### src/rtl/axi4_lite_master.sv
// AXI4-Lite master that turns single user commands into one AXI read or write
// transaction at a time and returns the completion on a rsp_* handshake.
module axi4_lite_master #(
  parameter int ADDR_WIDTH = 32,
  parameter int DATA_WIDTH = 32
) (
  input  logic                    ACLK,
  input  logic                    ARESETn,

  // User command / response side
  input  logic                    cmd_valid,
  output logic                    cmd_ready,
  input  logic                    cmd_write,
  input  logic [ADDR_WIDTH-1:0]   cmd_addr,
  input  logic [DATA_WIDTH-1:0]   cmd_wdata,
  input  logic [DATA_WIDTH/8-1:0] cmd_wstrb,
  output logic                    rsp_valid,
  input  logic                    rsp_ready,
  output logic                    rsp_write,
  output logic [DATA_WIDTH-1:0]   rsp_rdata,
  output logic [1:0]              rsp_resp,

  // AXI4-Lite write address / data / response
  output logic [ADDR_WIDTH-1:0]   AWADDR,
  output logic                    AWVALID,
  input  logic                    AWREADY,
  output logic [DATA_WIDTH-1:0]   WDATA,
  output logic [DATA_WIDTH/8-1:0] WSTRB,
  output logic                    WVALID,
  input  logic                    WREADY,
  input  logic [1:0]              BRESP,
  input  logic                    BVALID,
  output logic                    BREADY,

  // AXI4-Lite read address / data
  output logic [ADDR_WIDTH-1:0]   ARADDR,
  output logic                    ARVALID,
  input  logic                    ARREADY,
  input  logic [DATA_WIDTH-1:0]   RDATA,
  input  logic [1:0]              RRESP,
  input  logic                    RVALID,
  output logic                    RREADY,

  // Current FSM state, for checkers and debug
  output logic [2:0]              dbg_state
);

  localparam int STRB_WIDTH = DATA_WIDTH / 8;

  // Handshake rule on every channel: a transfer happens on the rising edge where
  // valid && ready; a raised valid and its payload hold until that edge, and no
  // valid or ready driven here is a combinational function of the peer's signal.

  typedef enum logic [2:0] {
    IDLE    = 3'd0,
    WR_REQ  = 3'd1,
    WR_RESP = 3'd2,
    RD_REQ  = 3'd3,
    RD_DATA = 3'd4,
    RSP     = 3'd5
  } state_e;

  state_e                state_q,     state_d;
  logic                  cmd_ready_q, cmd_ready_d;
  logic                  awvalid_q,   awvalid_d;
  logic                  wvalid_q,    wvalid_d;
  logic                  arvalid_q,   arvalid_d;
  logic                  bready_q,    bready_d;
  logic                  rready_q,    rready_d;
  logic                  rsp_valid_q, rsp_valid_d;
  logic [ADDR_WIDTH-1:0] awaddr_q,    awaddr_d;
  logic [ADDR_WIDTH-1:0] araddr_q,    araddr_d;
  logic [DATA_WIDTH-1:0] wdata_q,     wdata_d;
  logic [STRB_WIDTH-1:0] wstrb_q,     wstrb_d;
  logic                  rsp_write_q, rsp_write_d;
  logic [DATA_WIDTH-1:0] rsp_rdata_q, rsp_rdata_d;
  logic [1:0]            rsp_resp_q,  rsp_resp_d;

  always_comb begin
    state_d     = state_q;
    awvalid_d   = awvalid_q;
    wvalid_d    = wvalid_q;
    arvalid_d   = arvalid_q;
    awaddr_d    = awaddr_q;
    araddr_d    = araddr_q;
    wdata_d     = wdata_q;
    wstrb_d     = wstrb_q;
    rsp_write_d = rsp_write_q;
    rsp_rdata_d = rsp_rdata_q;
    rsp_resp_d  = rsp_resp_q;

    case (state_q)
      IDLE: begin
        if (cmd_valid && cmd_ready_q) begin
          if (cmd_write) begin
            state_d   = WR_REQ;
            awvalid_d = 1'b1;
            wvalid_d  = 1'b1;
            awaddr_d  = cmd_addr;
            wdata_d   = cmd_wdata;
            wstrb_d   = cmd_wstrb;
          end else begin
            state_d   = RD_REQ;
            arvalid_d = 1'b1;
            araddr_d  = cmd_addr;
          end
        end
      end

      WR_REQ: begin
        // AW and W retire independently; leave once both have been taken.
        if (awvalid_q && AWREADY) awvalid_d = 1'b0;
        if (wvalid_q && WREADY)   wvalid_d  = 1'b0;
        if (!awvalid_d && !wvalid_d) state_d = WR_RESP;
      end

      WR_RESP: begin
        if (BVALID && bready_q) begin
          rsp_resp_d  = BRESP;
          rsp_write_d = 1'b1;
          rsp_rdata_d = '0;
          state_d     = RSP;
        end
      end

      RD_REQ: begin
        if (arvalid_q && ARREADY) begin
          arvalid_d = 1'b0;
          state_d   = RD_DATA;
        end
      end

      RD_DATA: begin
        if (RVALID && rready_q) begin
          rsp_rdata_d = RDATA;
          rsp_resp_d  = RRESP;
          rsp_write_d = 1'b0;
          state_d     = RSP;
        end
      end

      RSP: begin
        if (rsp_ready) state_d = IDLE;
      end

      default: state_d = IDLE;
    endcase

    // Per-state strobes are registered from the next state so they line up with it.
    cmd_ready_d = (state_d == IDLE);
    bready_d    = (state_d == WR_RESP);
    rready_d    = (state_d == RD_DATA);
    rsp_valid_d = (state_d == RSP);
  end

  always_ff @(posedge ACLK) begin
    if (!ARESETn) begin
      state_q     <= IDLE;
      cmd_ready_q <= 1'b0;
      awvalid_q   <= 1'b0;
      wvalid_q    <= 1'b0;
      arvalid_q   <= 1'b0;
      bready_q    <= 1'b0;
      rready_q    <= 1'b0;
      rsp_valid_q <= 1'b0;
      awaddr_q    <= '0;
      araddr_q    <= '0;
      wdata_q     <= '0;
      wstrb_q     <= '0;
      rsp_write_q <= 1'b0;
      rsp_rdata_q <= '0;
      rsp_resp_q  <= 2'b00;
    end else begin
      state_q     <= state_d;
      cmd_ready_q <= cmd_ready_d;
      awvalid_q   <= awvalid_d;
      wvalid_q    <= wvalid_d;
      arvalid_q   <= arvalid_d;
      bready_q    <= bready_d;
      rready_q    <= rready_d;
      rsp_valid_q <= rsp_valid_d;
      awaddr_q    <= awaddr_d;
      araddr_q    <= araddr_d;
      wdata_q     <= wdata_d;
      wstrb_q     <= wstrb_d;
      rsp_write_q <= rsp_write_d;
      rsp_rdata_q <= rsp_rdata_d;
      rsp_resp_q  <= rsp_resp_d;
    end
  end

  assign cmd_ready = cmd_ready_q;
  assign rsp_valid = rsp_valid_q;
  assign rsp_write = rsp_write_q;
  assign rsp_rdata = rsp_rdata_q;
  assign rsp_resp  = rsp_resp_q;
  assign AWADDR    = awaddr_q;
  assign AWVALID   = awvalid_q;
  assign WDATA     = wdata_q;
  assign WSTRB     = wstrb_q;
  assign WVALID    = wvalid_q;
  assign BREADY    = bready_q;
  assign ARADDR    = araddr_q;
  assign ARVALID   = arvalid_q;
  assign RREADY    = rready_q;
  assign dbg_state = state_q;

endmodule

### config.mk
export PLATFORM = asap7
export DESIGN_NAME = axi4_lite_master
export DESIGN_NICKNAME = d
export VERILOG_FILES = /design/src/rtl/axi4_lite_master.sv
export SDC_FILE = /design/constraint.sdc
export NUM_CORES = 1
export LEC_CHECK = 0
export ABC_AREA = 1
export BUFFER_PORTS_ARGS = -buffer_cell BUFx2_ASAP7_75t_R
export CAP_MARGIN = 5
export CORE_UTILIZATION = 57
export CORNER = TC
export CTS_BUF_LIST = BUFx8_ASAP7_75t_R
export CTS_CLUSTER_DIAMETER = 25
export DETAILED_ROUTE_END_ITERATION = 10
export PLACE_DENSITY = 0.95
export SETUP_SLACK_MARGIN = 30.0
export SYNTH_ARGS = -nofsm -noshare
export SYNTH_HDL_FRONTEND = slang
export SYNTH_SLANG_ARGS = --single-unit
### constraint.sdc
# times in ps, capacitances in fF
create_clock -name ACLK -period 535 [get_ports ACLK]
set_clock_uncertainty 20 [all_clocks]
set_input_delay 80.25 -clock ACLK [delete_from_list [all_inputs] [get_ports ACLK]]
set_output_delay 80.25 -clock ACLK [all_outputs]
set_load 0.5 [all_outputs]
### Word level (Yosys, flattened, before mapping)

Index checks and enable logic that the tools add are counted.

| operators by class | value |
|---|---|
| reduce and logical (&&, ||, !) cells | 19 |
| equality and inequality tests | 14 |
| muxes and demuxes | 29 |
| bitwise logic cells | 1 |

Operator list:

| cell | count |
|---|---|
| 2-to-1 mux 32 bit | 2 |
| case mux 32 bit (2 select lines) | 1 |
| 2-to-1 mux 3 bit | 6 |
| case mux 3 bit (6 select lines) | 1 |
| == test 3 bit, second input constant | 4 |
| inequality test 2 bit, second input constant | 6 |
| AND reduction 3 bit | 4 |
| 2-to-1 mux 1 bit | 11 |
| == test 3 x 2 -> 1 bit, second input constant | 3 |
| case mux 1 bit (2 select lines) | 4 |
| logical AND 1 bit | 7 |
| zero test 3 bit | 2 |
| 2-to-1 mux 2 bit | 3 |
| nonzero test 2 bit | 3 |
| case mux 2 bit (2 select lines) | 1 |
| AND reduction 4 bit | 1 |
| == test 3 x 1 -> 1 bit, second input constant | 1 |
| zero test 1 bit | 2 |
| NOT 1 bit | 1 |

| word-level totals | value |
|---|---|
| bits in registers | 145 |

### Depth between registers and ports, before layout

| depth | value |
|---|---|
| word-level depth | 8 |
| depth in mapped cells | 9 |

### Worst setup path after synthesis

No wires, ideal clock.

| timing path | value |
|---|---|
| path type | register to register |
| start point | reg state_q[2] (netlist: dbg_state[2]) |
| end point | reg rsp_rdata_q[28] (netlist: rsp_rdata[28]) |
| arrival time | 221.7 ps |
| data required time | 497.3 ps |
| library setup time | 17.7 ps |
| setup slack | 275.6 ps |
| period minus slack after synthesis | 259.4 ps |
| cell stages (with the launch flop) | 10 |
| buffers on the path | 2 |
| path through | DFFHQNx1 > BUFx12f > INVx8 > NAND3x2 > NOR2x2 > INVx3 > NAND2x2 > BUFx4f > AOI21x1 > OA21x2 |

| between the ends | value |
|---|---|
| word-level cells in the longest chain between the ends | 3 |
| elaborated cells between the ends (all ways) | 7 |

Ends and longest elaborated chain:

| item | RTL line | RTL |
|---|---|---|
| start, declared | 63 | `state_e state_q, state_d;` |
| start signal, assigned | 174 | `state_q <= state_d;` |
| == test 3 bit / == test 3 x 2 -> 1 bit (equally long branches) | 92 | `case (state_q)` |
| inequality test 2 bit (no line) / nonzero test 2 bit (equally long branches) | - |  |
| AND reduction 3 bit (no line) | - |  |
| end signal, assigned | 187 | `rsp_rdata_q <= rsp_rdata_d;` |
| end, declared | 76 | `logic [DATA_WIDTH-1:0] rsp_rdata_q, rsp_rdata_d;` |

Parallel ways exist; a longest one is shown, timed or not.
A chain may end at the register's enable or synchronous reset.

### Worst setup path in the final report

| timing path | value |
|---|---|
| start point | reg state_q[2] (netlist: dbg_state[2]) |
| end point | reg rsp_rdata_q[7] (netlist: rsp_rdata[7]) |

Same word-level chain as after synthesis.

==> qor.csv <==
metric;value;unit
run status;finished, final reports clean;
post-cts resize count;0;
clock latency on the worst-skew pair;62;ps
critical path arrival;402;ps
Hold Path Class;in2reg;
CP required;564;ps
commonest non-fill, non-tap cell in the layout;BUFx2;
Die Width;14.83;µm
synthesized flop and latch total;145;
ys async rst share;0;%
Yosys warnings;1;
Clock Path Buffers;2;
Post-Synthesis Cells;733;
Tcrit/Tclk final;69.79;%
Fmax achieved;2678;MHz
NumNets Final;1083;
Leak;0.1139;µW
delay of the slowest critical-path stage;97;ps
power density cells;6906;nW/µm²
ys flop type;DFFHQNx1;
Routed Antenna Nets;0;
GRT Residual Overflow;0;
Worst Path Max Fanout;36;
DP HPWL;1.512;mm
cells along the critical path;INVx8 -> NAND3x2 -> NOR2x2 -> INVx3 -> NAND2x2 -> BUFx6f -> AOI21x1 -> OA21x2;
clock root buffer;BUFx8;
Area Overhead vs Synth;22.72;%
total track usage;10.82;%
Initial Util;57.81;%
Post-Syn Area;93.88;µm²
# setup viols final;0;
die height;14.83;µm
cell taking the most area after synthesis;DFFHQNx1;
core area;162.4;µm²
area share of the largest cell type after synthesis;45.04;%
First-pass DRT Iterations;4;
Inserted Diodes;0;
share of post-route cells with drive strength above 1;46.03;%
final hold vios;0;
post-route insts no fill;1076;
Port Buf Inserts;258;
Worst Path Class, Setup;reg2reg;
Slew Viols, Final;0;
Hold-fix buffers, CTS;0;
Max Cap Violations;0;
Routed WL per cell;1.813;µm
Crit. End Element;flip-flop;
first-pass GRT wire length;3.120;mm
I/O Pins;259;
CTS tree;built;
GP Congestion;0.5578;
synth unique cells;28;
H-tree depth;4;
die area;220.0;µm²
DRC;0;
Peak VDD IR;2786;µV
slowest CP cell;DFFHQNx1;
via count;6737;
cts bufs inserted;17;
synth top area cells;DFFHQNx1, AOI21x1, OA21x2;
Clock Sinks;145;
pin count of the biggest net entering global routing;67;
Setup crit start kind;flip-flop;
sequential area share after synthesis;45.04;%
worst slew pin tran;252.2;ps
Worst Path Buf+Inv;3;
syn_area_per_cell;0.1281;µm²
Routed WL;1.951;mm
RSZ-0062 raised after global routing;no;
Worst-path clk slew;18;ps
most frequent cells in the layout;BUFx2, INVx1, DFFHQNx1, AOI21x1, OA21x2;
post-CTS setup buffers;0;
CP top delay family;simple AND/OR/NAND/NOR gates;
syn nets;847;
placed insts;1044;
Fill cells;759;
Initial DRC Count;146;
relative slew slack;21.18;%
Vias/cell;6.261;
Core Rows;47;
vias in the first global route;6614;
Period minus WS final;373.4;ps
Setup TNS;0;ps
==> state kept, by name, summed over array words and instances, names as in the netlist, 2 cells and up <==
register and cells:
ARADDR 32, AWADDR 32, WDATA 32, rsp_rdata 32
WSTRB 4, dbg_state 3, rsp_resp 2
==> synth_stat cells (2+ instances only) <==
library cell  instances
BUFx4                 3
AND2x2                6
OAI21x1               2
NOR2x1               15
AOI21x1             109
BUFx6f               10
BUFx12f               3
NAND3x1               8
OA211x2              33
BUFx2                12
DFFHQNx1            145
BUFx5                 4
BUFx4f                5
OA21x2              103
BUFx3                13
NAND2x1              71
INVx2                 4
INVx1               177
==> path summary, 6_finish.rpt <==
check | from | end | slack (ps) | cells past startpoint
min reg2reg | rsp_rdata[28] | rsp_rdata[28] | 48 | 2
min | cmd_wstrb[3] | WSTRB[3] | 20 | 2
max | dbg_state[2] | rsp_rdata[7] | 162 | 8
max reg2reg | dbg_state[2] | rsp_rdata[7] | 162 | 8
==> worst reg2reg max path, delay by kind of cell (launching register included) <==
family | cells | stage delay (ps)
buffers and inverters | 3 | 91
DFF | 1 | 97
and+or+nand+nor | 3 | 101
AOI/OAI and AO/OA | 2 | 52
==> kinds of logic (layout without fill, tap and decap cells) <==
family	Yosys count	after routing	synth area share, %
buffers and inverters	234	483	14.80
flip-flops	145	145	45.04
AND/OR/NAND/NOR	105	105	10.82
AO/OA/AOI/OAI	249	249	29.34
==> report_power, final <==
group	total, µW	internal (µW)	switching, µW
combinational	151	77.5	73.3
clock	257	131	126
sequential	388	370	18.1
total	796	578	218
==> stage by stage <==
stage	instance area [µm²]	hold WS, ps	setup slack (ps)	util, %	total power (µW)
2_1_floorplan	93.88	45.46	275.6	-	501.7
3_3_place_gp	110.8	47.25	169.1	68.24	547.0
3_5_place_dp	110.8	47.27	164.6	68.24	549.8
4_1_cts	115.2	17.83	166.8	70.94	799.3
5_1_grt	115.2	15.27	148.4	70.94	817.3
6_report	115.2	19.61	161.6	70.94	795.6
==> routing by layer <==
| layer | vias to the layer above | track usage [%] | routed length [µm] | part of all wire [%] |
|---|---|---|---|---|
| M1 | 2740 | - | - | - |
| M2 | 3398 | 22.25 | 700 | 36 |
| M3 | 448 | 20.03 | 874 | 45 |
| M4 | 151 | 6.469 | 257 | 13 |
| M5 | 0 | 4.660 | 119 | 6.1 |
| M6 | 0 | 0 | 0 | 0 |
| M7 | - | 0 | 0 | 0 |
==> cell type report <==
cell class	count	area, µm²	share of cell area (%)
Inverter	184	8.325	7.226
Clock inverter	13	1.064	0.9238
Clock buffer	19	3.324	2.885
Sequential cell	145	42.28	36.70
Timing Repair Buffer	267	19.77	17.16
Tap cell	94	2.741	2.379
Multi-Input combinational cell	354	37.70	32.73
Note: power is estimated with default switching activity, not from simulation.
